### src/rtl/osc_tick_gen.sv
// osc_tick_gen -- multi-channel programmable clock-enable generator.
//
// Each channel divides clk by its active ratio and emits a one-cycle tick
// per divided period plus a square wave that toggles on every tick.
// New ratios are staged via div_wr and applied only at a period boundary
// (wrap), on sync, or immediately when the channel is idle, so a running
// channel never produces a truncated period.
//
// Parameters:
//   CH      - number of independent divider channels (1..16)
//   CNT_W   - counter / ratio width in bits
//   DEF_DIV - ratio loaded into every channel at reset
//
// Ports:
//   clk     - single clock (normally the on-chip oscillator)
//   rst_n   - asynchronous active-low reset, released synchronously upstream
//   en      - per-channel run enable
//   sync    - one-cycle pulse that phase-aligns all channels
//   div_wr  - one-cycle ratio write strobe
//   div_sel - target channel of the write (out-of-range writes are ignored)
//   div_val - new divide ratio
//   div_ack - per-channel one-cycle pulse, the cycle after a staged ratio applies
//   tick    - per-channel one-cycle clock-enable pulse per divided period
//   sq      - per-channel square wave, period 2*div
module osc_tick_gen #(
    parameter int CH      = 4,
    parameter int CNT_W   = 24,
    parameter int DEF_DIV = 100,
    localparam int SEL_W  = (CH > 1) ? $clog2(CH) : 1
) (
    input  logic             clk,
    input  logic             rst_n,
    input  logic [CH-1:0]    en,
    input  logic             sync,
    input  logic             div_wr,
    input  logic [SEL_W-1:0] div_sel,
    input  logic [CNT_W-1:0] div_val,
    output logic [CH-1:0]    div_ack,
    output logic [CH-1:0]    tick,
    output logic [CH-1:0]    sq
);

    localparam logic [CNT_W-1:0] DEF_V = CNT_W'(DEF_DIV);
    localparam logic [CNT_W-1:0] ONE   = CNT_W'(1);
    localparam logic [SEL_W:0]   CH_V  = (SEL_W + 1)'(CH);

    // Writes addressing a non-existent channel must not touch any state.
    logic sel_ok;
    assign sel_ok = ({1'b0, div_sel} < CH_V);

    for (genvar i = 0; i < CH; i++) begin : g_ch
        localparam logic [SEL_W-1:0] IDX = SEL_W'(i);

        logic [CNT_W-1:0] cnt_q, cnt_d;
        logic [CNT_W-1:0] div_q, div_d;
        logic [CNT_W-1:0] stg_q, stg_d;
        logic             pend_q, pend_d;
        logic             tick_q, tick_d;
        logic             sq_q, sq_d;
        logic             ack_q, ack_d;
        logic             wr_hit, running, wrap, apply;

        always_comb begin
            wr_hit  = div_wr && sel_ok && (div_sel == IDX);
            running = en[i] && (div_q != '0);
            wrap    = running && (cnt_q == div_q - ONE);
            // A pending ratio lands on a period boundary (wrap or sync), or
            // straight away when the channel is not counting.
            apply   = pend_q && (wrap || sync || !running);

            cnt_d  = cnt_q;
            tick_d = 1'b0;
            sq_d   = sq_q;
            if (!en[i]) begin
                cnt_d = '0;
                sq_d  = 1'b0;
            end else if (sync) begin
                // Sync outranks a coincident wrap: no tick this cycle.
                cnt_d = '0;
                sq_d  = 1'b0;
            end else if (div_q == '0) begin
                cnt_d = '0;
            end else if (wrap) begin
                cnt_d  = '0;
                tick_d = 1'b1;
                sq_d   = ~sq_q;
            end else begin
                cnt_d = cnt_q + ONE;
            end
            if (sync) begin
                sq_d = 1'b0;
            end

            div_d = apply ? stg_q : div_q;
            stg_d = wr_hit ? div_val : stg_q;
            // A write landing on the apply edge re-arms pending for the new value.
            pend_d = wr_hit ? 1'b1 : (apply ? 1'b0 : pend_q);
            ack_d  = apply;
        end

        always_ff @(posedge clk or negedge rst_n) begin
            if (!rst_n) begin
                cnt_q  <= '0;
                div_q  <= DEF_V;
                stg_q  <= DEF_V;
                pend_q <= 1'b0;
                tick_q <= 1'b0;
                sq_q   <= 1'b0;
                ack_q  <= 1'b0;
            end else begin
                cnt_q  <= cnt_d;
                div_q  <= div_d;
                stg_q  <= stg_d;
                pend_q <= pend_d;
                tick_q <= tick_d;
                sq_q   <= sq_d;
                ack_q  <= ack_d;
            end
        end

        assign tick[i]    = tick_q;
        assign sq[i]      = sq_q;
        assign div_ack[i] = ack_q;
    end

endmodule

### config.mk
export PLATFORM = asap7
export DESIGN_NAME = osc_tick_gen
export DESIGN_NICKNAME = d
export VERILOG_FILES = /design/src/rtl/osc_tick_gen.sv
export SDC_FILE = /design/constraint.sdc
export NUM_CORES = 1
export LEC_CHECK = 0
export ABC_AREA = 1
export BUFFER_PORTS_ARGS = -buffer_cell BUFx2_ASAP7_75t_R
export CAP_MARGIN = 10
export CORE_ASPECT_RATIO = 2
export CORE_MARGIN = 2
export CORE_UTILIZATION = 25
export CORNER = BC
export DETAILED_ROUTE_END_ITERATION = 8
export PLACE_DENSITY = 0.48
export SLEW_MARGIN = 10
export SYNTH_ARGS = -nofsm -noshare
export SYNTH_HDL_FRONTEND = slang
export SYNTH_SLANG_ARGS = --single-unit
export TNS_END_PERCENT = 1
### constraint.sdc
# times in ps, capacitances in fF
create_clock -name clk -period 460 [get_ports clk]
set_input_delay 23 -clock clk [delete_from_list [all_inputs] [get_ports clk]]
set_output_delay 23 -clock clk [all_outputs]
set_load 2 [all_outputs]
# After elaboration in Yosys (flattened, before gate mapping)
# Index checks and enable logic that the tools add are counted.
[word_totals] reg_bits=304 latchBits=0 ram_bits=0 mem_bits_ro=0 inputBits=34 word_cells=156 memories=0
[op_classes] n_addsub=8 mul=0 n_div=0 magnitude_cmp=0 n_eq_ne=15 n_shift=0 mux=56 bitwise_logic=4 reduce_logical=45
[ops] cell="2-to-1 mux 24 bit" count=16
[ops] cell="adder 24 x 1 -> 24 bit (second input constant)" count=4
[ops] cell="== test 24 bit" count=4
[ops] cell="zero test 24 bit" count=4
[ops] cell="nonzero test 24 bit" count=4
[ops] cell="subtractor 24 x 1 -> 24 bit (second input constant)" count=4
[ops] cell="2-to-1 mux 1 bit" count=40
[ops] cell="logical AND 1 bit" count=16
[ops] cell="inequality test 3 x 1 -> 1 bit (second input constant)" count=4
[ops] cell="inequality test 3 bit (second input constant)" count=4
[ops] cell="logical OR 1 bit" count=8
[ops] cell="AND reduction 2 bit" count=4
[ops] cell="nonzero test 2 bit" count=4
[ops] cell="== test 2 bit (second input constant)" count=2
[ops] cell="zero test 1 bit" count=4
[ops] cell="NOT 1 bit" count=4
[ops] cell="== test 2 x 1 -> 1 bit (second input constant)" count=1
[ops] cell="zero test 2 bit" count=1

# Longest topological paths before layout
# Gate-level depths: netlist (run 1).
[depth] word_depth=8 ltp_mapped=17 depth_no_buf=16

# Worst setup path before layout (run 1)
# No wires, ideal clock.
[synth_timing] kind="register to register" from="register g_ch[3].div_q[1]" to="register g_ch[3].cnt_q[15]" arrival_ps=332.5 setup_slack_ps=112.7 stages_incl_launch_ff=15 path_buffers=2 synth_period_minus_slack_ps=347.3 path_cell_list="DFFASRHQNx1 > NAND2x1 > NOR2x1 > NAND3x1 > NOR2x1 > NAND2x1 > XOR2x2 > XOR2x2 > NOR2x1 > NAND2x1 > NOR2x1 > AOI21x1 > BUFx6f > BUFx8 > AND3x1"
[synth_via] elab_chain_cells=7
[synth_rtl] element="from (decl)" line_no="55" source="logic [CNT_W-1:0] div_q, div_d;"
[synth_rtl] element="from (signal assigned)" line_no="112" source="div_q <= div_d;"
[synth_rtl] element="subtractor 24 x 1 -> 24 bit or nonzero test 24 bit (tied branches)" line_no="66, 65"
[synth_rtl] element="== test 24 bit or logical AND 1 bit (tied branches)" line_no="66, 65"
[synth_rtl] element="logical AND 1 bit" line_no="66" source="wrap = running && (cnt_q == div_q - ONE);"
[synth_rtl] element="2-to-1 mux 24 bit" line_no="83" source="end else if (wrap) begin"
[synth_rtl] element="2-to-1 mux 24 bit *" line_no="81" source="end else if (div_q == '0) begin"
[synth_rtl] element="2-to-1 mux 24 bit *" line_no="77" source="end else if (sync) begin"
[synth_rtl] element="2-to-1 mux 24 bit *" line_no="74" source="if (!en[i]) begin"
[synth_rtl] element="via g_ch[3].cnt_d[15]" line_no="54" source="logic [CNT_W-1:0] cnt_q, cnt_d;"
[synth_rtl] element="to (signal assigned)" line_no="111" source="cnt_q <= cnt_d;"
[synth_rtl] element="to (decl)" line_no="54"
# Mark *: on every way through the listed nets, which the timed path passes. The rest lies on a longest branch.
# A chain may end at the register's enable or synchronous reset.

# Worst setup path after layout (run 1)
[layout_timing] from="register g_ch[2].div_q[0]" to="register g_ch[2].div_q[4]"
[layout_via] elab_chain_cells=6
[layout_rtl] element="from (decl)" line_no="55"
[layout_rtl] element="from (signal assigned)" line_no="112"
[layout_rtl] element="subtractor 24 x 1 -> 24 bit or nonzero test 24 bit (tied branches)" line_no="66, 65"
[layout_rtl] element="== test 24 bit or logical AND 1 bit (tied branches)" line_no="66, 65"
[layout_rtl] element="logical AND 1 bit" line_no="66"
[layout_rtl] element="logical OR 1 bit" line_no="69" source="apply = pend_q && (wrap || sync || !running);"
[layout_rtl] element="logical OR 1 bit *" line_no="69"
[layout_rtl] element="logical AND 1 bit *" line_no="69"
# Mark *: on every way between the ends. The rest lies on a longest branch, timed or not.

==> results of run 1 <==
[flip-flops by register name (all words and copies together) (netlist names)]
signal	flops
g_ch.cnt_q	96
g_ch.div_q	96
g_ch.stg_q	96
g_ch.ack_q	4
g_ch.pend_q	4
g_ch.sq_q	4
g_ch.tick_q	4
[synthesized netlist by cell type (all sizes together), types with 2 or more instances]
library cell	count
OR4	8
AND2	31
OAI21	116
OA21	9
OR3	12
AOI211	2
XNOR2	37
BUF	87
AO22	2
NOR2	285
AOI21	37
AND3	106
AOI22	2
AND4	16
INV	405
DFFASRHQN	304
OR2	7
XOR2	115
NOR3	35
NAND2	345
AO21	124
NAND3	145
OR5	3
[cell families after synthesis]
kind of cell	after synthesis	synth area share [%]
simple gates	994	34.07
buf+inv	492	8.408
flops	304	38.89
compound gates	294	10.40
xor+xnor	152	8.226
other cells	1	0.01476
[report_power, final]
group / internal, mW / leakage, nW / switching [mW] / total, mW
clock: 0.502 / 8.23 / 0.369 / 0.871
combinational: 0.607 / 119 / 0.823 / 1.43
sequential: 0.895 / 32.8 / 0.141 / 1.04
[worst max-delay path by stage]
stage                     start                end  cells after the start
4_1_cts        g_ch[2].div_q[0]   g_ch[2].div_q[4]                     14
6_report       g_ch[2].div_q[0]   g_ch[2].div_q[4]                     14
3_5_place_dp   g_ch[2].div_q[0]   g_ch[2].div_q[5]                     14
2_1_floorplan  g_ch[3].div_q[1]  g_ch[3].cnt_q[15]                     14
5_1_grt        g_ch[2].div_q[0]   g_ch[2].div_q[9]                     14
3_3_place_gp   g_ch[2].div_q[0]   g_ch[2].div_q[5]                     14
[critical path: cells and delay by family, from the launching register on]
family | cells | cell delay [ps]
AO/OA/AOI/OAI | 3 | 64
flip-flops | 1 | 51
AND/OR/NAND/NOR | 9 | 211
buffers and inverters | 2 | 49
[per-layer routing]
| metal | track usage (%) | share of wire, % | vias up |
|---|---|---|---|
| M7 | 0 | 0 | - |
| M6 | 0 | 0 | 0 |
| M5 | 0.9570 | 1.7 | 0 |
| M4 | 0.4650 | 2.9 | 59 |
| M3 | 14.40 | 63 | 355 |
| M2 | 10.01 | 33 | 10710 |
| M1 | - | - | 7367 |
[stage by stage]
step / hold slack [ps] / setup slack, ps
2_1_floorplan: -2.792 / 112.7
3_3_place_gp: 24.32 / 64.37
3_5_place_dp: 24.66 / 63.60
4_1_cts: 0.1941 / 59.85
5_1_grt: 6.378 / 44.01
6_report: 9.741 / 61.01
[area by class of cell]
type | instances | area, µm² | share of cell area, %
Timing Repair Buffer | 160 | 12.60 | 3.774
Sequential cell | 304 | 115.2 | 34.52
Clock inverter | 6 | 0.7727 | 0.2315
Tie cell | 304 | 13.30 | 3.984
Clock buffer | 20 | 7.567 | 2.267
Multi-Input combinational cell | 1440 | 156.2 | 46.78
Inverter | 405 | 17.73 | 5.311
Tap cell | 358 | 10.44 | 3.127
[what timing repair did]
item | CTS | global route
hold buffers | 88 | 0
setup buffers | 0 | 0
hold endpoints to repair | 144 | 0
==> results, run 1 <==
- Summed over all layers, the global routing overflow is 0.
- The cell type with the largest total area after synthesis is DFFASRHQNx1.
- The proportion of synthesized flip-flops having asynchronous set or reset is 100.0%.
- The post-placement cell count is 2883.
- Based on the critical path, the design can be clocked at up to 2506 MHz.
- The critical path start-end classification is reg -> reg.
- The mean routed wirelength per cell is 2.280 µm.
- The number of endpoints with negative hold slack in the final report was 0.
- The leakage power summed over all cells is 160.2 nW.
- Once placement finished, the instance area stood at 319.0 µm².
- Traced cell by cell, the critical path runs through NAND2x1 -> NOR2x1 -> NAND2x1 -> NOR2x1 -> NAND3x1 -> NOR2x1 -> AOI21x1 -> INVx1 -> AOI21x1 -> NAND3x1 -> OAI21x1 -> BUFx3 -> NAND3x1 -> NAND2x1.
- The DRC violation count after routing is 0.
- The sum of net half-perimeters after detailed placement is 5315 µm.
- Counting flops and latches in the post-synthesis netlist gives 304.
- The critical path capture point type is a register.
- The design draws 3.338 mW.
- Using the TritonRoute via totals, the vias-per-cell ratio works out to 6.171.
- The iteration count of the initial detailed-routing pass is 4.
- The endpoint identified for the worst register-to-register timing path is g_ch[2].div_q[4].
- The cell at the root of the clock tree is BUFx16f.
- Across all register-to-register paths, the minimum setup slack is 61 ps.
- The routability-driven placement congestion ratio is 0.5591.
- For this block, the initial DRC count from the detailed router was 257.
- The initialized floorplan defines 179 standard-cell rows.
- The count of buffers added on input and output ports is 45.
- The number of buffers inserted during clock tree synthesis is 16.
- For hold timing, the worst endpoint is g_ch[0].stg_q[2].
- After filler insertion, the fill cell instance count of the layout stands at 5577.
- The placeable core region is 1172 µm².
- The power per unit of standard cell area is 10000 nW/µm².
- Across the routed clock network, the largest skew measured is 5.922 ps.
- The effective utilization at floorplan is 25.29%.
- The maximum number of pins on one net before global-route repair is 70.
- CTS built an H-tree with a depth of 1.
- Post-CTS repair changed the size of 0 cells.
- For the worst setup path, the data arrival time is 448 ps.
- The clock transition at the registers of the reported paths is 17 ps.
- The via count of the first global-routing pass is 17510.
- The critical hold path startpoint is div_val[2].
- Among all flip-flop cells after synthesis, the most frequent one is DFFASRHQNx1.
- The first global-routing pass estimated 10230 µm of wire.
- The routed design uses 201 µm of M4 wire.
- For the pin with the worst max-slew slack, the measured transition is 246.8 ps.
- The finished layout holds 2997 standard cells, fillers aside.
- The share of the Yosys chip area taken by registers is 38.89%.
- Setup repair after global routing left no endpoint under its margin.
- The total global-route track usage is 5.485%.
- The count of mapped cells out of synthesis is 2237.
- The final layout contains routed wiring with a total length of 6834 µm.
- The CTS tree is built.
- Setup violations remaining at the end of the flow were counted as 0.
- After the last flow step, the layout net total stands at 2665.
- The share of Yosys cell area claimed by the top area cell type is 38.89%.
- Pin placement for this block handled 46 I/O pins.
- The largest buffer count on any clock path is 3.
- The slowest stage of the critical path is the DFFASRHQNx1 cell.
- For the worst-skew pair, the clock arrives at the later sink with an insertion delay of 63 ps.
- The peak per-stage delay on the critical path is 51 ps.
- The data required time at the worst endpoint is 509 ps.
- Leaving out fill and tap cells, the most frequent cell in the layout is INVx1.
- Of the available clock period, the critical path in the final layout requires 86.74%.
- The synthesized area divided by synthesized cell count is 0.1325 µm².
- The clock net sink count is 304.
- The worst-case reg-to-reg path depth is 14.
- Setup total negative slack on the finished layout was measured at 0 ps.
- The cell area that synthesis handed to floorplanning was 296.4 µm².
- For this run, the number of Yosys warnings is 1.
- The launching point of the worst reg2reg path is g_ch[2].div_q[0].
- The M3 layer wire length in the routed design is 4285 µm.
- The max-slew violation total from the final report is 0.
- Max-cap violations in this run came to 0.
- In the layout the commonest cells are INVx1 (404), NAND2x1 (342), DFFASRHQNx1 (304), TIEHIx1 (304), NOR2x1 (283).
- The number of cells traversed by the worst hold path is 5.
- The fraction of final layout cells with drive strength greater than 1 is 14.89%.
- Ranked by total cell area, the synthesized netlist is headed by DFFASRHQNx1 (39%), NAND2x1 (10%), NOR2x1 (8.4%).
- Measured on the finished design, the core utilization comes to 28.49%.
- In this run the tightest slew margin relative to its limit is 22.89%.
- The worst min-delay path class is in -> reg.
- The total via count in the routed design is 18490.
- The chip width is 28.35 µm.
- The count of antenna diodes in the layout is 0.
- Counting I/O delays and the setup requirement, the final critical path takes 399.0 ps.
- After synthesis, the netlist uses 34 different library cells.
- IR analysis of the VDD net gives a maximum drop of 0.004242 V.
- The post-route standard cell area excluding fillers is 333.8 µm².
- The maximum net fanout on the critical path is 14.
- The run finished with clean final reports.
- The y dimension of the die is 52.69 µm.
- Relative to the synthesized area, the layout overhead comes to 12.63%.
- The post-route M2 wirelength is 2231 µm.
- The count of nets left with antenna violations once routing finished came out at 0.
- The launching element type of the critical path is a register.
- The area of the die is 1494 µm².
Note: power is estimated with default switching activity, not from simulation.
==> run 2: changes to the inputs <==
==> constraint.sdc (replaced) <==
# times in ps, capacitances in fF
create_clock -name clk -period 460 [get_ports clk]
set_input_delay 46 -clock clk [delete_from_list [all_inputs] [get_ports clk]]
set_output_delay 46 -clock clk [all_outputs]
set_load 2 [all_outputs]
==> run 2 against run 1 <==
Against the previous run: sequential power about the same; sequential share of layout area up 0.26 points; critical endpoint is now g_ch[2].cnt_q[20]; non-clock buffer count down 47; setup slack worse by 7.2 ps; clock power up 3.6%; largest cell class unchanged; highest routed layer unchanged; largest power group unchanged.
==> results, run 2 (synthesis gave the netlist of run 1 again) <==
- The clock net sink count is 304 (unchanged).
- The worst-case reg-to-reg path depth is 15 (was 14).
- The worst-case headroom to the max-slew limit is 25.46% (was 22.89%).
- The worst min-delay path class was in -> reg (unchanged).
- The number of buffers inserted during clock tree synthesis is 17 (was 16).
- The signal arrival time at the worst endpoint is 452 ps (was 448 ps).
- The most frequent standard cell in the layout excluding fill and tap cells is INVx1 (unchanged).
- The max-cap check violation count is 0 (unchanged).
- The number of cells traversed by the worst hold path is 4 (was 5).
- The routability-driven placement congestion ratio is 0.5568 (was 0.5591).
- The M4 layer wire length in the routed design was 215 µm (was 201 µm).
- The post-CTS setup buffer count is 0 (unchanged).
- The launching element type of the critical path was a register (unchanged).
- The chip width was 28.35 µm (unchanged).
- The total net switching power is 1.353 mW (was 1.334 mW).
- The CTS tree was built (unchanged).
- The mean routed wirelength per cell is 2.293 µm (was 2.280 µm).
- The placeable core region is 1172 µm² (unchanged).
- The clock latency reported for the late side of the worst-skew pair came to 64 ps (was 63 ps).
- RSZ-0062 raised after global routing: false (unchanged).
- The number of setup violations in the final report is 0 (unchanged).
- The number of endpoints with negative hold slack in the final report is 0 (unchanged).
- The total global-route track usage is 5.470% (was 5.485%).
- Largest registers: g_ch.cnt_q: 96 flops, g_ch.div_q: 96 flops, g_ch.stg_q: 96 flops (unchanged).
- The global-route congestion overflow total is 0 (unchanged).
- The maximum number of pins on one net before global-route repair is 53 (was 70).
- Status: finished clean (unchanged).
- The per-cell via count in the routed design was 6.183 (was 6.171).
- The iteration-0 DRC count of the detailed router is 293 (was 257).
- The fraction of final layout cells with drive strength greater than 1 was 13.45% (was 14.89%).
- The layout-stage area growth over the synthesis result was 11.78% (was 12.63%).
- The H-tree depth is 1 (unchanged).
- The M3 layer wire length in the routed design came to 4218 µm (was 4285 µm).
- The share of total power in combinational logic came to 42.2% (was 42.9%).
- The cell at the root of the clock tree was BUFx16f (unchanged).
- The data required time at the worst endpoint is 506 ps (was 509 ps).
- The count of placed standard cells in the final layout, fillers left out was 2953 (was 2997).
- The critical path capture point type is a register (unchanged).
- The sum of negative setup slack was 0 ps (unchanged).
- The share of the cycle needed by the critical path after routing was 88.30% (was 86.74%).
- The via count of the first global-routing pass is 17300 (was 17510).
- The first-pass GRT wire length came to 10200 µm (was 10230 µm).
- The number of ports placed on the die boundary came to 46 (unchanged).
- The switching power as a share of total power is 40.34% (was 39.96%).
- The clock power share is 26.9% (was 26.1%).
- The count of nets after finishing is 2619 (was 2665).
- The power per unit of standard cell area is 10130 nW/µm² (was 10000 nW/µm²).
- The post-route M2 wirelength was 2233 µm (was 2231 µm).
- The DRC violation count after routing came to 0 (unchanged).
- The number of antenna-violating nets in the routed design is 0 (unchanged).
- The post-placement cell count is 2890 (was 2883).
- The count of input and output buffers came to 45 (unchanged).
- The critical path start-end classification is reg -> reg (unchanged).
- The maximum clock frequency is 2462 MHz (was 2506 MHz).
- The final worst clock skew is 6.456 ps (was 5.922 ps).
- The sequential group share of total power is 30.9% (was 31.1%).
- The max-slew violation total from the final report came to 0 (unchanged).
- The count of antenna diodes in the layout is 0 (unchanged).
- The maximum net fanout on the critical path was 38 (was 14).
- The minimum period implied by the final worst setup slack came to 406.2 ps (was 399.0 ps).
- The total via count in the routed design is 18260 (was 18490).
- The peak ir drop on the vdd network is 0.003961 V (was 0.004242 V).
- The worst-margin pin slew was 238.5 ps (was 246.8 ps).
- The clock transition at the registers of the reported paths is 18 ps (was 17 ps).
- The total routed wirelength is 6772 µm (was 6834 µm).
- The total internal power was 2.001 mW (was 2.004 mW).
- Leading cell types in the layout, fill and taps excluded: INVx1 (404), NAND2x1 (342), DFFASRHQNx1 (304), TIEHIx1 (304), NOR2x1 (283) (unchanged).
- The sum of net half-perimeters after detailed placement is 5365 µm (was 5315 µm).
- The area of the die came to 1494 µm² (unchanged).
- The number of core rows is 179 (unchanged).
- The largest buffer count on any clock path is 3 (unchanged).
- The effective utilization at floorplan is 25.29% (unchanged).
- The iteration count of the initial detailed-routing pass is 4 (unchanged).
- The y dimension of the die came to 52.69 µm (unchanged).
- The leakage power summed over all cells is 158.9 nW (was 160.2 nW).
-- run 2: path summary, 6_finish.rpt --
check	slack, ps	start	to
min in group asynchronous	16	rst_n	g_ch[0].cnt_q[16]
hold / removal	10	en[1]	g_ch[1].sq_q
setup reg to reg	54	g_ch[2].div_q[0]	g_ch[2].cnt_q[20]
setup / recovery	54	g_ch[2].div_q[0]	g_ch[2].cnt_q[20]
max in group asynchronous	312	rst_n	g_ch[2].div_q[5]
hold reg to reg	38	g_ch[1].pend_q	g_ch[1].pend_q
-- run 2: layout make-up --
cell class                 count  area, µm²
inverter                     405      17.73
tie                          304      13.30
tap                          358      10.44
multi-input combinational   1440      156.2
fill                        5523      840.6
sequential                   304      115.2
clock buffer                  19      7.552
clock inverter                10      1.633
timing repair buffer         113      9.215
-- run 2: layer usage --
layer | track usage, % | vias to the layer above | share of wire [%]
M7 | 0 | - | 0
M6 | 0 | 0 | 0
M5 | 0.8942 | 0 | 1.6
M4 | 0.5477 | 49 | 3.2
M3 | 14.27 | 360 | 62
M2 | 10.07 | 10570 | 33
M1 | - | 7277 | -
-- run 2: critical path, stage by stage (launching register included) --
cell and delay, ps:
DFFASRHQNx1 50, NAND2x1 22, NOR2x1 33, NAND2x1 37
NOR2x1 35, NAND3x1 29, INVx1 11, NAND2x1 13
NAND2x1 9, NAND2x1 10, NOR2x1 11, INVx1 10
NOR2x1 13, AOI21x1 16, BUFx6f 23, AND3x1 31
-- run 2: power groups by stage --
stage | Sequential [mW] | Clock, mW | Combinational, mW
after detailed placement | 1.06 | 0 | 1.42
after CTS | 1.04 | 0.922 | 1.43
after global placement | 1.06 | 0 | 1.42
after global routing | 1.05 | 0.947 | 1.49
final | 1.04 | 0.902 | 1.42
after floorplan | 1.02 | 0 | 1.28
-- run 2: what timing repair did --
action                                 in CTS  in global routing
endpoints found under the hold margin      50                  0
hold buffers                               34                  0
gates resized for setup                     0                  0
setup endpoints to repair                   0                  0
-- run 2: metrics by stage --
| step | worst slack [ps] | total power [mW] | util, % | hold slack (ps) | area (µm²) |
|---|---|---|---|---|---|
| finish | 53.80 | 3.355 | 28.27 | 10.12 | 331.3 |
| global route | 38.50 | 3.482 | 28.27 | 5.397 | 331.3 |
| CTS | 60.90 | 3.391 | 28.27 | 0.4415 | 331.3 |
| detailed placement | 66.20 | 2.475 | 27.27 | 38.65 | 319.6 |
| global placement | 69.35 | 2.475 | 27.27 | 38.36 | 319.6 |
| floorplan | 112.7 | 2.296 | - | 20.21 | 309.6 |
==> run 3: changes to the inputs <==
ABC_AREA = unset   (was 1)
==> run 3 against run 2 <==
Against the previous run: register-to-register slack better by 17 ps; critical path depth is 7 lower; flip-flop and latch count stayed put; core utilization is 0.12 points lower; cell count is 22% lower; maximum frequency is 4.4% higher; critical path type unchanged; largest power group is now sequential cells.
==> results, run 3 <==
- The worst min-delay path class was in -> reg (unchanged).
- The synthesized area is 254.3 µm² (was 296.4 µm²).
- The share of Yosys cell area claimed by the top area cell type came to 45.32% (was 38.89%).
- The per-cell via count in the routed design is 6.947 (was 6.183).
- The synthesized area divided by synthesized cell count is 0.1535 µm² (was 0.1325 µm²).
- The area of the die is 1304 µm² (was 1494 µm²).
- The clock net sink count came to 304 (unchanged).
- The total net switching power is 0.8729 mW (was 1.353 mW).
- The placeable core region is 1007 µm² (was 1172 µm²).
- The number of ports placed on the die boundary is 46 (unchanged).
- The effective utilization at floorplan is 25.25% (was 25.29%).
- The final worst clock skew is 6.457 ps (was 6.456 ps).
- The iteration count of the initial detailed-routing pass is 3 (was 4).
- The CTS tree is built (unchanged).
- The share of total power in combinational logic was 25.6% (was 42.2%).
- The M4 layer wire length in the routed design is 210 µm (was 215 µm).
- The chip width came to 26.55 µm (was 28.35 µm).
- The most frequent cell after synthesis is DFFASRHQNx1 (was INVx1).
- List of most frequent post-synthesis cells: DFFASRHQNx1 (304), AND3x1 (127), AO21x1 (120) (was INVx1 (404), NAND2x1 (342), DFFASRHQNx1 (304)).
- The fraction of the core area covered by cells at the end of the flow is 28.15% (was 28.27%).
- The number of antenna-violating nets in the routed design is 0 (unchanged).
- The number of buffers inserted during clock tree synthesis is 16 (was 17).
- The y dimension of the die is 49.10 µm (was 52.69 µm).
- The number of endpoints with negative hold slack in the final report came to 0 (unchanged).
- The critical path start-end classification is reg -> reg (unchanged).
- RSZ-0062 raised after global routing: false (unchanged).
- The critical path capture point type is a register (unchanged).
- The worst-case headroom to the max-slew limit came to 30.56% (was 25.46%).
- The maximum clock frequency is 2570 MHz (was 2462 MHz).
- The max-slew violation total from the final report is 0 (unchanged).
- The total routed wirelength is 5796 µm (was 6772 µm).
- The number of setup violations in the final report came to 0 (unchanged).
- The clock power share was 31.8% (was 26.9%).
- The fraction of final layout cells with drive strength greater than 1 came to 26.41% (was 13.45%).
- The sequential group share of total power is 42.7% (was 30.9%).
- The switching power as a share of total power came to 32.01% (was 40.34%).
- The minimum period implied by the final worst setup slack was 389.1 ps (was 406.2 ps).
- The launching point of the worst reg2reg path is g_ch[2].div_q[0] (unchanged).
- The slack of the worst reg-to-reg path is 71 ps (was 54 ps).
- The max-cap check violation count is 0 (unchanged).
- The total internal power was 1.854 mW (was 2.001 mW).
- The layout-stage area growth over the synthesis result is 11.47% (was 11.78%).
- The commonest register cell after synthesis is DFFASRHQNx1 (unchanged).
- The worst-case reg-to-reg path depth is 8 (was 15).
- The count of antenna diodes in the layout is 0 (unchanged).
- The total global-route track usage is 5.241% (was 5.470%).
- The total design power is 2.727 mW (was 3.355 mW).
- The sum of net half-perimeters after detailed placement is 4319 µm (was 5365 µm).
- The cell type with the largest total area after synthesis is DFFASRHQNx1 (unchanged).
- The DRC violation count after routing is 0 (unchanged).
- The power per unit of standard cell area was 9622 nW/µm² (was 10130 nW/µm²).
- The data required time at the worst endpoint was 515 ps (was 506 ps).
- The number of core rows is 166 (was 179).
- Status: finished clean (unchanged).
- The maximum number of pins on one net before global-route repair is 120 (was 53).
- The final hold slack is 6.186 ps (was 10.12 ps).
- The post-placement cell count is 2245 (was 2890).
- The cell at the root of the clock tree was BUFx16f (unchanged).
- The count of nets after finishing came to 1990 (was 2619).
- The worst-margin pin slew is 222.2 ps (was 238.5 ps).
- The number of flip-flops and latches in the synthesized netlist came to 304 (unchanged).
- The count of input and output buffers is 45 (unchanged).
- The count of mapped cells out of synthesis is 1657 (was 2237).
- The iteration-0 DRC count of the detailed router is 347 (was 293).
- The leakage power summed over all cells is 140.1 nW (was 158.9 nW).
- The uppermost signal routing layer after detailed routing is M5 (unchanged).
- The clock latency reported for the late side of the worst-skew pair was 64 ps (about the same).
- The sequential share of the synthesized area came to 45.32% (was 38.89%).
- The H-tree depth is 1 (unchanged).
- The maximum net fanout on the critical path is 24 (was 38).
- The count of placed standard cells in the final layout, fillers left out is 2297 (was 2953).
- The number of distinct library cell variants in the gate-level netlist after synthesis is 38 (was 34).
- The routability-driven placement congestion ratio is 0.5604 (was 0.5568).
- The mean routed wirelength per cell came to 2.523 µm (was 2.293 µm).
- The critical hold path startpoint is div_val[17] (was en[1]).
- Top post-synthesis cells by area: DFFASRHQNx1 (45%), XNOR2x2 (5.9%), XOR2x2 (4.9%) (was DFFASRHQNx1 (39%), NAND2x1 (10%), NOR2x1 (8.4%)).
- The largest buffer count on any clock path is 3 (unchanged).
- The total via count in the routed design was 15960 (was 18260).
- Largest registers: g_ch.cnt_q: 96 flops, g_ch.div_q: 96 flops, g_ch.stg_q: 96 flops (unchanged).
- The peak ir drop on the vdd network is 0.003709 V (was 0.003961 V).
- The yosys synthesis warning count is 1 (unchanged).
- The M3 layer wire length in the routed design came to 3532 µm (was 4218 µm).
- The share of the cycle needed by the critical path after routing is 84.60% (was 88.30%).
- The post-route M2 wirelength is 1913 µm (was 2233 µm).
- The end of the critical path is g_ch[2].cnt_q[14] (was g_ch[2].cnt_q[20]).
- The signal arrival time at the worst endpoint was 444 ps (was 452 ps).
- The clock transition at the registers of the reported paths is 16 ps (was 18 ps).
- The first-pass GRT wire length came to 8670 µm (was 10200 µm).
- The reg-to-reg critical path endpoint is g_ch[2].cnt_q[14] (was g_ch[2].cnt_q[20]).
- The global-route congestion overflow total is 0 (unchanged).
- The sum of negative setup slack is 0 ps (unchanged).
- Leading cell types in the layout, fill and taps excluded: DFFASRHQNx1 (304), TIEHIx1 (304), AND3x1 (127) (was INVx1 (404), NAND2x1 (342), DFFASRHQNx1 (304), TIEHIx1 (304), NOR2x1 (283)).
- The via count of the first global-routing pass is 14900 (was 17300).
- The number of fillers in the final layout came to 4450 (was 5523).
- The start point of the critical path is g_ch[2].div_q[0] (unchanged).
- The launching element type of the critical path was a register (unchanged).
- The proportion of synthesized flip-flops having asynchronous set or reset is 100.0% (unchanged).
## run 3: cell count changes after synthesis, moves of 61 or more
| cell | delta |
|---|---|
| INVx1 | -313 |
| NAND2x1 | -232 |
| OAI21x1 | -89 |
| AND2x2 | +61 |
| NAND3x1 | -132 |
| NOR2x1 | -196 |
## run 3: worst max-delay path, stage by stage, from the launching register on
cell         delay (ps)
DFFASRHQNx1          62
AND4x1               48
AND3x1               45
XNOR2x2              31
OA211x2              19
AND5x1               35
AO32x1               28
NOR2x1               50
OA211x2              56
## run 3: cell families after synthesis
kind of cell	after synthesis	synth area share (%)
compound gates	345	14.84
xor+xnor	172	10.85
fa+ha+maj	1	0.05161
buf+inv	198	5.086
flops	304	45.32
other cells	1	0.01720
simple gates	636	23.83
## run 3: stage by stage
step	area, µm²	setup WS (ps)
detailed placement	273.2	78.84
CTS	283.1	77.20
floorplan	267.5	123.2
global placement	273.2	82.72
global route	283.5	65.42
finish	283.5	70.85
## run 3: repair_timing
| item | 4_1_cts | 5_1_grt |
|---|---|---|
| endpoints found under the hold margin | 32 | 0 |
| endpoints found under the setup margin | 0 | 0 |
| resized for setup | 0 | 0 |
| setup buffers | 0 | 0 |
| hold buffers | 24 | 0 |
## run 3: cell type report
| cell class | instances | area, µm² | area share (%) |
|---|---|---|---|
| sequential | 304 | 115.2 | 40.66 |
| timing repair buffer | 85 | 6.969 | 2.459 |
| tap | 332 | 9.681 | 3.415 |
| tie | 304 | 13.30 | 4.691 |
| clock inverter | 5 | 0.4082 | 0.1440 |
| multi-input combinational | 1154 | 126.1 | 44.47 |
| clock buffer | 22 | 7.815 | 2.757 |
| inverter | 91 | 3.980 | 1.404 |
## run 3: worst min-delay path by stage
stage                         to  depth (start not counted)  slack (ps)
2_1_floorplan   g_ch[0].div_q[2]                          0          20
3_3_place_gp   g_ch[2].div_q[15]                          1          42
3_5_place_dp   g_ch[2].div_q[15]                          1          43
4_1_cts        g_ch[0].stg_q[16]                          2         0.1
5_1_grt        g_ch[3].stg_q[16]                          2           3
6_report       g_ch[0].stg_q[17]                          2           6
## run 3: per-layer routing
layer  global-route usage, %  vias up
M1                         -     6000
M2                     9.718     9458
M3                     13.35      432
M4                    0.5893       67
M5                     1.133        0
M6                         0        0
M7                         0        -
## run 3: power groups by stage
| stage | registers, mW | logic (mW) | clock network (mW) |
|---|---|---|---|
| global placement | 1.18 | 0.686 | 0 |
| global route | 1.18 | 0.730 | 0.908 |
| floorplan | 1.09 | 0.692 | 0 |
| finish | 1.16 | 0.698 | 0.866 |
| detailed placement | 1.19 | 0.692 | 0 |
| CTS | 1.17 | 0.698 | 0.882 |
